<file path="config.mk">
export PLATFORM = asap7
export DESIGN_NAME = wptr_handler
export DESIGN_NICKNAME = d
export VERILOG_FILES = /design/src/rtl/wptr_handler.sv
export SDC_FILE = /design/constraint.sdc
export NUM_CORES = 1
export LEC_CHECK = 0
export BUFFER_PORTS_ARGS = -buffer_cell BUFx2_ASAP7_75t_R
export CAP_MARGIN = 20
export CORE_ASPECT_RATIO = 0.6
export CORE_MARGIN = 3
export CORE_UTILIZATION = 30
export CORNER = TC
export CTS_CLUSTER_DIAMETER = 25
export DETAILED_ROUTE_END_ITERATION = 8
export HOLD_SLACK_MARGIN = 3.0
export PLACE_DENSITY = 0.52
export SLEW_MARGIN = 20
export SYNTH_ARGS = -nofsm -noshare
export SYNTH_HDL_FRONTEND = slang
export SYNTH_SLANG_ARGS = --single-unit
export TNS_END_PERCENT = 10
</file>
<file path="constraint.sdc">
# times in ps, capacitances in fF
create_clock -name wclk -period 372 [get_ports wclk]
set_input_delay 74.4 -clock wclk [delete_from_list [all_inputs] [get_ports wclk]]
set_output_delay 74.4 -clock wclk [all_outputs]
set_load 10 [all_outputs]
</file>
<file path="src/rtl/wptr_handler.sv">
// Write-side pointer, full/level and overflow logic for the async FIFO.
// Optional macro WPTR_OVF_CNT_EN adds a saturating overflow event counter.
module wptr_handler #(
   parameter int PTR_WIDTH    = 3,
   parameter int AFULL_THRESH = 6
) (
   input  logic               wclk,
   input  logic               w_rstn,
   input  logic               wen,
   input  logic               ovf_clr,
   input  logic [PTR_WIDTH:0] g_rptr_sync,
   output logic [PTR_WIDTH:0] b_wptr,
   output logic [PTR_WIDTH:0] g_wptr,
   output logic               wr_mem_en,
   output logic               full,
   output logic               almost_full,
   output logic [PTR_WIDTH:0] wr_level,
`ifdef WPTR_OVF_CNT_EN
   output logic [7:0]         ovf_cnt,
`endif
   output logic               overflow
);

   localparam logic [PTR_WIDTH:0] AF_TH = (PTR_WIDTH+1)'(AFULL_THRESH);

   logic               acc;
   logic               ovf_evt;
   logic               full_next;
   logic               afull_next;
   logic [PTR_WIDTH:0] b_wptr_next;
   logic [PTR_WIDTH:0] g_wptr_next;
   logic [PTR_WIDTH:0] b_rptr_sync;
   logic [PTR_WIDTH:0] level_next;

   assign acc       = wen & ~full;
   assign ovf_evt   = wen & full;
   assign wr_mem_en = acc;

   assign b_wptr_next = b_wptr + {{PTR_WIDTH{1'b0}}, acc};
   assign g_wptr_next = (b_wptr_next >> 1) ^ b_wptr_next;

   // full when the write pointer is exactly one lap ahead of the read pointer
   assign full_next = (g_wptr_next ==
      {~g_rptr_sync[PTR_WIDTH:PTR_WIDTH-1], g_rptr_sync[PTR_WIDTH-2:0]});

   always_comb begin
      b_rptr_sync = '0;
      for (int i = 0; i <= PTR_WIDTH; i++)
         b_rptr_sync[i] = ^(g_rptr_sync >> i);
   end

   assign level_next = b_wptr_next - b_rptr_sync;
   assign afull_next = (level_next >= AF_TH);

   always_ff @(posedge wclk or negedge w_rstn) begin
      if (!w_rstn) begin
         b_wptr      <= '0;
         g_wptr      <= '0;
         full        <= 1'b0;
         almost_full <= 1'b0;
         wr_level    <= '0;
      end else begin
         b_wptr      <= b_wptr_next;
         g_wptr      <= g_wptr_next;
         full        <= full_next;
         almost_full <= afull_next;
         wr_level    <= level_next;
      end
   end

   // a new overflow event beats a simultaneous clear
   always_ff @(posedge wclk or negedge w_rstn) begin
      if (!w_rstn)
         overflow <= 1'b0;
      else if (ovf_evt)
         overflow <= 1'b1;
      else if (ovf_clr)
         overflow <= 1'b0;
   end

`ifdef WPTR_OVF_CNT_EN
   always_ff @(posedge wclk or negedge w_rstn) begin
      if (!w_rstn)
         ovf_cnt <= '0;
      else if (ovf_clr)
         ovf_cnt <= '0;
      else if (ovf_evt && ovf_cnt != 8'hFF)
         ovf_cnt <= ovf_cnt + 8'd1;
   end
`endif

endmodule
</file>
==> flow_metrics.env, run 1 <==
export IMPL_synth_seq_cells=14
export IMPL_p_int_uw=196.4
export IMPL_track_usage_pct=1.884
export IMPL_hold_viol_final=0
export IMPL_utilization_pct=43.04
export IMPL_crit_type="input port to flip-flop"
export IMPL_grt_pass1_wl_um=315
export IMPL_synth_area_leader_cell="DFFASRHQNx1"
export IMPL_area_growth_pct=34.27
export IMPL_period_needed_ps=325.7
export IMPL_p_comb_share_pct=67.7
export IMPL_holdBufCountCts=0
export IMPL_crit_arrival_ps=352
export IMPL_slew_viol_final=0
export IMPL_switchingPower_uw=193.3
export IMPL_grt_max_degree=15
export IMPL_hold_path_class="input port to async pin"
export IMPL_status="complete, no violations"
export IMPL_placement_io_buffers=23
export IMPL_power_frac_clock_pct=8.2
export IMPL_wire_per_inst_um=1.599
export IMPL_dp_hpwl_um=192.1
export IMPL_wl_m2_um=81
export IMPL_end_kind="flip-flop"
export IMPL_fp_dieH_um=10.58
export IMPL_drc=0
export IMPL_relSlewSlack_pct=79.55
export IMPL_drt_initial_drc_count=5
export IMPL_cp_cell_sequence="BUFx2 > XNOR2x2 > XOR2x2 > XOR2x2 > OR2x2 > FAx1 > INVx1 > FAx1 > INVx1 > AO21x2"
export IMPL_final_cell_mix="26 x BUFx2, 19 x INVx1, 14 x DFFASRHQNx1, 14 x TIEHIx1, 9 x XNOR2x2"
export IMPL_ir_drop_mv=3.446
export IMPL_postCtsSetupRepairBufs=0
export IMPL_fmax_mhz=3071
export IMPL_gr_total_overflow=0
export IMPL_p_seq_share_pct=24.2
export IMPL_cp_max_fo=2
export IMPL_max_stage_delay_ps=44
export IMPL_synth_area_um2=10.47
export IMPL_crit_family="XOR/XNOR gates"
export IMPL_layout_drive_gt1_share_pct=47.62
export IMPL_critPathRequiredTime_ps=398
export IMPL_tightest_slew_ps=65.43
export IMPL_cts_sinks=14
export IMPL_setup_viol=0
export IMPL_route_vias_total=634
export IMPL_insertion_delay_ps=43
export IMPL_start_util_pct=32.05
export IMPL_clk_pin_slew_ps=26
export IMPL_skew_ps=3.022
export IMPL_synth_avg_cell_area_um2=0.1610
export IMPL_drt_pass1_iter_count=2
export IMPL_io_pins=24
export IMPL_synthTopCellsByArea="DFFASRHQNx1 51%, XNOR2x2 14%, INVx1 7.9%"
export IMPL_cts_buffers_inserted=3
export IMPL_cts_tree="built"
export IMPL_netlist_cell_type_count=19
export IMPL_post_cts_resized=0
export IMPL_antenna_cells=0
export IMPL_critPathSlowestCell="FAx1"
export IMPL_final_common_cell="BUFx2"
export IMPL_rsz0062_at_grt="no"
export IMPL_synth_top_area_share_pct=50.70
export IMPL_finalSetupTns_ps=0
export IMPL_leakagePower_nw=8.316
export IMPL_path_buf_inv=3
export IMPL_viasPerCell=4.628
export IMPL_route_m4_wl_um=45
export IMPL_htree_levels=1
export IMPL_die_x_um=13.63
export IMPL_maxCapViolCount=0
export IMPL_grt_pass1_vias=597
export IMPL_core_area_um2=32.66
export IMPL_crit_path_start_kind="input port"
export IMPL_root_buffer="BUFx2"
export IMPL_postRouteAntennaNets=0
export IMPL_topRoutingLayerUsed="M5"
export IMPL_nNetsFinal=116
export IMPL_wl_um=219
export IMPL_synthCells=65
export IMPL_gp_congestion=0.4732
export IMPL_ys_seq_area_share_pct=50.70
export IMPL_num_rows=16
export IMPL_wl_m3_um=73
export IMPL_switching_share_pct=49.61
export IMPL_powerDensity_mw_per_mm2=27730
export IMPL_yosysWarnings=1
export IMPL_die_area_um2=144.1
export IMPL_cts_buffer_depth=2
export IMPL_period_share_pct=87.54
==> cells in the mapped netlist <==
master,count
INVx1,19
DFFASRHQNx1,14
XNOR2x2,9
XOR2x2,3
AND2x2,2
FAx1,2
OA21x2,2
OR2x2,2
XNOR2x1,2
AND4x2,1
AO21x1,1
AO21x2,1
AO22x1,1
BUFx2,1
NAND2x2,1
OAI21x1,1
OR3x2,1
TIEHIx1,1
XOR2x1,1
==> path summary, 6_finish.rpt <==
check	slack (ps)	cells after the start	end	start
min in group wclk	53	2	overflow	wen
setup reg to reg	58	8	almost_full	full
max in group asynchronous	320	1	g_wptr[1]	w_rstn
hold / removal	32	1	b_wptr[1]	w_rstn
setup / recovery	46	10	almost_full	g_rptr_sync[2]
hold reg to reg	70	2	overflow	overflow
==> cell type report <==
class,instances,area (µm²)
well taps,32,0.9331
clock buffers,4,0.3937
repair buffers,24,1.764
fillers,175,18.60
tie cells,14,0.6124
inverters,19,0.8311
flip-flops and latches,14,5.307
multi-input cells,30,4.214
==> per-layer routing <==
layer / GRT usage, % / vias to the layer above
M7: 0 / -
M6: 0 / 0
M5: 1.048 / 0
M4: 2.625 / 17
M3: 2.601 / 36
M2: 3.316 / 341
M1: - / 240
==> cells by family (layout without fill, tap and decap cells) <==
kind of cell | Yosys count | after routing | share of synthesized area (%)
xor+xnor | 15 | 15 | 23.40
buf+inv | 20 | 47 | 8.635
other cells | 1 | 14 | 0.4178
compound gates | 6 | 6 | 6.128
simple gates | 7 | 7 | 6.825
flops | 14 | 14 | 50.70
fa+ha+maj | 2 | 2 | 3.900
==> state kept, by name (all words and copies together) (netlist names) <==
name / flops
almost_full: 1
full: 1
overflow: 1
g_wptr: 3
b_wptr: 4
wr_level: 4
==> metrics by stage <==
step / cells / instance area [µm²] / total power [mW] / setup WS, ps / hold WS [ps]
final: 137 / 14.06 / 0.3897 / 46.34 / 31.71
after global routing: 137 / 14.06 / 0.4042 / 37.45 / 30.26
after CTS: 137 / 14.06 / 0.3954 / 46.49 / 31.29
after detailed placement: 133 / 13.66 / 0.3641 / 0.07702 / 70.36
after global placement: 133 / 13.66 / 0.3625 / 4.286 / 70.16
after floorplan: 78 / 11.04 / 0.3185 / 27.59 / 53.24
==> power groups by stage <==
stage,registers [mW],logic [mW],clock network [mW]
6_report,0.0942,0.264,0.0318
3_3_place_gp,0.0957,0.267,0
3_5_place_dp,0.0961,0.268,0
4_1_cts,0.0944,0.268,0.0326
2_1_floorplan,0.0948,0.224,0
5_1_grt,0.0952,0.275,0.0336
Note: power is estimated with default switching activity, not from simulation.
==> inputs of run 2 (changes only) <==
CORE_ASPECT_RATIO = default   (was 0.6)
CORE_UTILIZATION = 40   (was 30)
GPL_TIMING_DRIVEN = 0   (was default)
PLACE_DENSITY = 0.65   (was 0.52)
==> run 2 against run 1 <==
Against the previous run:
- clock skew down 0.19 ps
- total power about the same
- first-iteration DRC count rose to 2.6 times the previous value
- sequential share of layout area down 0.27 points
- final area up 0.73%
- sequential cell count unchanged
- routed wire length down 8.7%
- utilization up 14 points
- critical path type unchanged
- critical endpoint unchanged
- highest routed layer unchanged
==> flow_metrics.env, run 2 (synthesis results as in run 1) <==
export IMPL_root_buffer="BUFx2"
export IMPL_fp_dieH_um=11.12
export IMPL_period_share_pct=89.61
export IMPL_critPathSlowestCell="FAx1"
export IMPL_hold_viol_final=0
export IMPL_grt_pass1_vias=640
export IMPL_cts_buffer_depth=2
export IMPL_die_area_um2=123.5
export IMPL_end_kind="flip-flop"
export IMPL_holdBufCountCts=0
export IMPL_gr_total_overflow=0
export IMPL_finalSetupTns_ps=0
export IMPL_maxCapViolCount=0
export IMPL_viasPerCell=4.255
export IMPL_drt_initial_drc_count=13
export IMPL_nNetsFinal=116
export IMPL_fmax_mhz=3000
export IMPL_area_growth_pct=35.24
export IMPL_antenna_cells=0
export IMPL_reg_top3="b_wptr x4, wr_level x4, g_wptr x3"
export IMPL_drt_pass1_iter_count=4
export IMPL_num_rows=18
export IMPL_period_needed_ps=333.3
export IMPL_setup_ws_ps=38.66
export IMPL_track_usage_pct=2.063
export IMPL_io_pins=24
export IMPL_placement_io_buffers=23
export IMPL_max_stage_delay_ps=46
export IMPL_skew_ps=2.829
export IMPL_crit_arrival_ps=359
export IMPL_dp_slack_ps=-6.808
export IMPL_critPathRequiredTime_ps=398
export IMPL_postCtsSetupRepairBufs=0
export IMPL_crit_type="input port to flip-flop"
export IMPL_cts_sinks=14
export IMPL_dp_hpwl_um=183.3
export IMPL_final_cell_mix="27 x BUFx2, 19 x INVx1, 14 x DFFASRHQNx1, 14 x TIEHIx1, 9 x XNOR2x2"
export IMPL_relSlewSlack_pct=80.76
export IMPL_route_vias_total=600
export IMPL_layout_drive_gt1_share_pct=47.62
export IMPL_cts_tree="built"
export IMPL_wire_per_inst_um=1.418
export IMPL_slew_viol_final=0
export IMPL_postRouteAntennaNets=0
export IMPL_drc=0
export IMPL_leakagePower_nw=8.282
export IMPL_ir_drop_mv=9.665
export IMPL_cp_max_fo=2
export IMPL_htree_levels=1
export IMPL_status="complete, no violations"
export IMPL_crit_path_start_kind="input port"
export IMPL_rsz0062_at_grt="no"
export IMPL_final_common_cell="BUFx2"
export IMPL_grt_pass1_wl_um=310
export IMPL_cts_buffers_inserted=3
export IMPL_post_cts_resized=0
export IMPL_powerDensity_mw_per_mm2=27510
export IMPL_path_buf_inv=3
export IMPL_gp_congestion=0.4531
export IMPL_tightest_slew_ps=61.56
export IMPL_total_power_uw=389.5
export IMPL_wl_um=200
export IMPL_cp_cell_sequence="BUFx2 > XNOR2x2 > XOR2x2 > XOR2x2 > OR2x2 > FAx1 > INVx1 > FAx1 > INVx1 > AO21x2"
export IMPL_setup_viol=0
export IMPL_clk_pin_slew_ps=25
export IMPL_crit_family="XOR/XNOR gates"
export IMPL_die_x_um=11.12
export IMPL_insertion_delay_ps=42
export IMPL_hold_path_class="input port to async pin"
export IMPL_grt_max_degree=15
export IMPL_core_area_um2=24.67
export IMPL_start_util_pct=42.43
[run 2: layout make-up]
class                   count  area (µm²)
inverters                  19      0.8311
fillers                   135       10.51
plain buffers               1     0.07290
multi-input cells          30       4.214
flip-flops and latches     14       5.307
tie cells                  14      0.6124
well taps                  36       1.050
repair buffers             23       1.677
clock buffers               4      0.3937
[run 2: path summary, 6_finish.rpt]
path / start / end / slack, ps / cells after the start
worst max-delay path: g_rptr_sync[2] / almost_full / 39 / 10
worst min-delay path: w_rstn / overflow / 32 / 1
worst max register to register: full / almost_full / 56 / 8
worst min register to register: overflow / overflow / 70 / 2
max in group asynchronous: w_rstn / b_wptr[1] / 321 / 1
min in group wclk: wen / overflow / 54 / 2
[run 2: per-layer routing]
metal	wire, µm	up-vias	part of all wire [%]	global-route usage, %
M7	0	-	0	0
M6	0	0	0	0
M5	31	0	16	1.857
M4	24	17	12	2.003
M3	86	30	43	3.484
M2	59	312	30	3.057
M1	-	241	-	-
[run 2: per-stage QoR]
step / hold WS (ps) / utilization (%) / cell area, µm² / cells
finish: 31.51 / 57.39 / 14.16 / 141
global route: 31.13 / 57.39 / 14.16 / 141
CTS: 31.48 / 57.39 / 14.16 / 141
detailed placement: 70.64 / 55.79 / 13.76 / 137
global placement: 69.93 / 55.79 / 13.76 / 137
floorplan: 53.24 / - / 11.04 / 78
[run 2: where the power goes]
group          internal, mW  switching [mW]
Sequential           0.0822          0.0119
Clock                0.0172          0.0141
Combinational        0.0977           0.166
Total                 0.197           0.192
==> inputs of run 3 (changes only) <==
CELL_PAD_IN_SITES_DETAIL_PLACEMENT = 0   (was default)
CELL_PAD_IN_SITES_GLOBAL_PLACEMENT = 1   (was default)
CORE_MARGIN = default   (was 3)
PLACE_DENSITY = 0.78   (was 0.65)
==> run 3 against run 2 <==
Against the previous run:
- via count grew 3.0%
- combinational power is essentially flat
- final cell count is the same
- critical path type unchanged
- highest routed layer unchanged
==> flow_metrics.env, run 3 (synthesis results as in run 1) <==
export IMPL_status="complete, no violations"
export IMPL_whs_ps=31.34
export IMPL_critPathRequiredTime_ps=397
export IMPL_skew_ps=3.036
export IMPL_path_buf_inv=3
export IMPL_wl_m3_um=66
export IMPL_postCtsSetupRepairBufs=0
export IMPL_end_kind="flip-flop"
export IMPL_final_common_cell="BUFx2"
export IMPL_post_cts_resized=0
export IMPL_drt_initial_drc_count=19
export IMPL_dp_hpwl_um=128.6
export IMPL_switchingPower_uw=189.8
export IMPL_grt_pass1_wl_um=256
export IMPL_wire_per_inst_um=1.050
export IMPL_drt_pass1_iter_count=2
export IMPL_maxCapViolCount=0
export IMPL_io_pins=24
export IMPL_utilization_pct=57.39
export IMPL_crit_family="XOR/XNOR gates"
export IMPL_post_dp_cell_area_um2=13.76
export IMPL_worstReg2RegEnd="almost_full"
export IMPL_wl_m2_um=57
export IMPL_ff2ff_setup_slack_ps=57
export IMPL_fmax_mhz=3026
export IMPL_placement_io_buffers=23
export IMPL_setup_ws_ps=41.56
export IMPL_htree_levels=1
export IMPL_grt_pass1_vias=632
export IMPL_viasPerCell=4.383
export IMPL_cts_tree="built"
export IMPL_cp_max_fo=2
export IMPL_leakagePower_nw=8.282
export IMPL_cts_sinks=14
export IMPL_nNetsFinal=116
export IMPL_route_vias_total=618
export IMPL_cts_buffers_inserted=3
export IMPL_power_frac_clock_pct=8.1
export IMPL_wl_um=148
export IMPL_grt_max_degree=15
export IMPL_critPathSlowestCell="FAx1"
export IMPL_insertion_delay_ps=42
export IMPL_num_rows=18
export IMPL_r2r_start="full"
export IMPL_total_power_uw=386.9
export IMPL_num_fill_cells=147
export IMPL_layout_drive_gt1_share_pct=47.62
export IMPL_clk_pin_slew_ps=25
export IMPL_core_area_um2=24.67
export IMPL_gr_total_overflow=0
export IMPL_area_growth_pct=35.24
export IMPL_powerDensity_mw_per_mm2=27330
export IMPL_setup_viol=0
export IMPL_hold_viol_final=0
export IMPL_cts_buffer_depth=2
export IMPL_holdBufCountCts=0
export IMPL_route_m4_wl_um=13
export IMPL_p_int_uw=197.1
export IMPL_root_buffer="BUFx2"
export IMPL_final_cell_mix="27 x BUFx2, 19 x INVx1, 14 x DFFASRHQNx1, 14 x TIEHIx1, 9 x XNOR2x2"
export IMPL_start_util_pct=42.43
export IMPL_crit_arrival_ps=356
export IMPL_reg_top3="b_wptr x4, wr_level x4, g_wptr x3"
export IMPL_p_comb_share_pct=67.6
export IMPL_cp_cell_sequence="BUFx2 > XNOR2x2 > XOR2x2 > XOR2x2 > OR2x2 > FAx1 > INVx1 > FAx1 > INVx1 > AO21x2"
export IMPL_drc=0
export IMPL_max_stage_delay_ps=45
export IMPL_gp_congestion=0.4740
export IMPL_period_share_pct=88.83
export IMPL_fin_area_um2=14.16
export IMPL_tightest_slew_ps=60.19
export IMPL_crit_path_start_kind="input port"
export IMPL_period_needed_ps=330.4
export IMPL_relSlewSlack_pct=81.19
export IMPL_ir_drop_mv=9.147
export IMPL_topRoutingLayerUsed="M5"
export IMPL_slew_viol_final=0
export IMPL_die_x_um=7.115
export IMPL_p_seq_share_pct=24.3
export IMPL_antenna_cells=0
export IMPL_crit_type="input port to flip-flop"
export IMPL_track_usage_pct=4.136
export IMPL_die_area_um2=50.62
export IMPL_rsz0062_at_grt="no"
export IMPL_hold_path_class="input port to async pin"
export IMPL_dp_slack_ps=-4.250
export IMPL_switching_share_pct=49.05
export IMPL_fp_dieH_um=7.115
export IMPL_rr_worst_depth=8
export IMPL_postRouteAntennaNets=0
## run 3: through the flow
stage	setup TNS [ps]	cells
detailed placement	-4.250	137
global route	0	141
global placement	-2.947	137
floorplan	0	78
CTS	0	141
finish	0	141
## run 3: worst max path at each step
| stage | start | end | slack (ps) | cells past startpoint |
|---|---|---|---|---|
| 6_report | g_rptr_sync[2] | almost_full | 42 | 10 |
| 3_3_place_gp | g_rptr_sync[2] | almost_full | -3 | 10 |
| 5_1_grt | g_rptr_sync[2] | almost_full | 35 | 10 |
| 3_5_place_dp | g_rptr_sync[2] | almost_full | -4 | 10 |
| 2_1_floorplan | g_rptr_sync[3] | almost_full | 28 | 9 |
| 4_1_cts | g_rptr_sync[2] | almost_full | 41 | 10 |
## run 3: area by class of cell
class,instances,area [µm²],share of cell area [%]
timing repair buffer,23,1.677,11.84
tie,14,0.6124,4.325
clock buffer,4,0.3937,2.781
sequential,14,5.307,37.49
multi-input combinational,30,4.214,29.76
inverter,19,0.8311,5.870
buffer,1,0.07290,0.5149
tap,36,1.050,7.415
## run 3: power groups by stage
stage               registers, mW  clock network [mW]  logic (mW)
floorplan                  0.0948                   0       0.224
global placement           0.0955                   0       0.262
detailed placement         0.0960                   0       0.263
CTS                        0.0944              0.0319       0.264
global route               0.0956              0.0335       0.271
finish                     0.0941              0.0314       0.261
## run 3: per-layer routing
layer  GRT usage, %  vias to the layer above
M7                0                        -
M6                0                        0
M5            2.730                        0
M4            2.087                       13
M3            7.547                       32
M2            8.168                      333
M1                -                      240
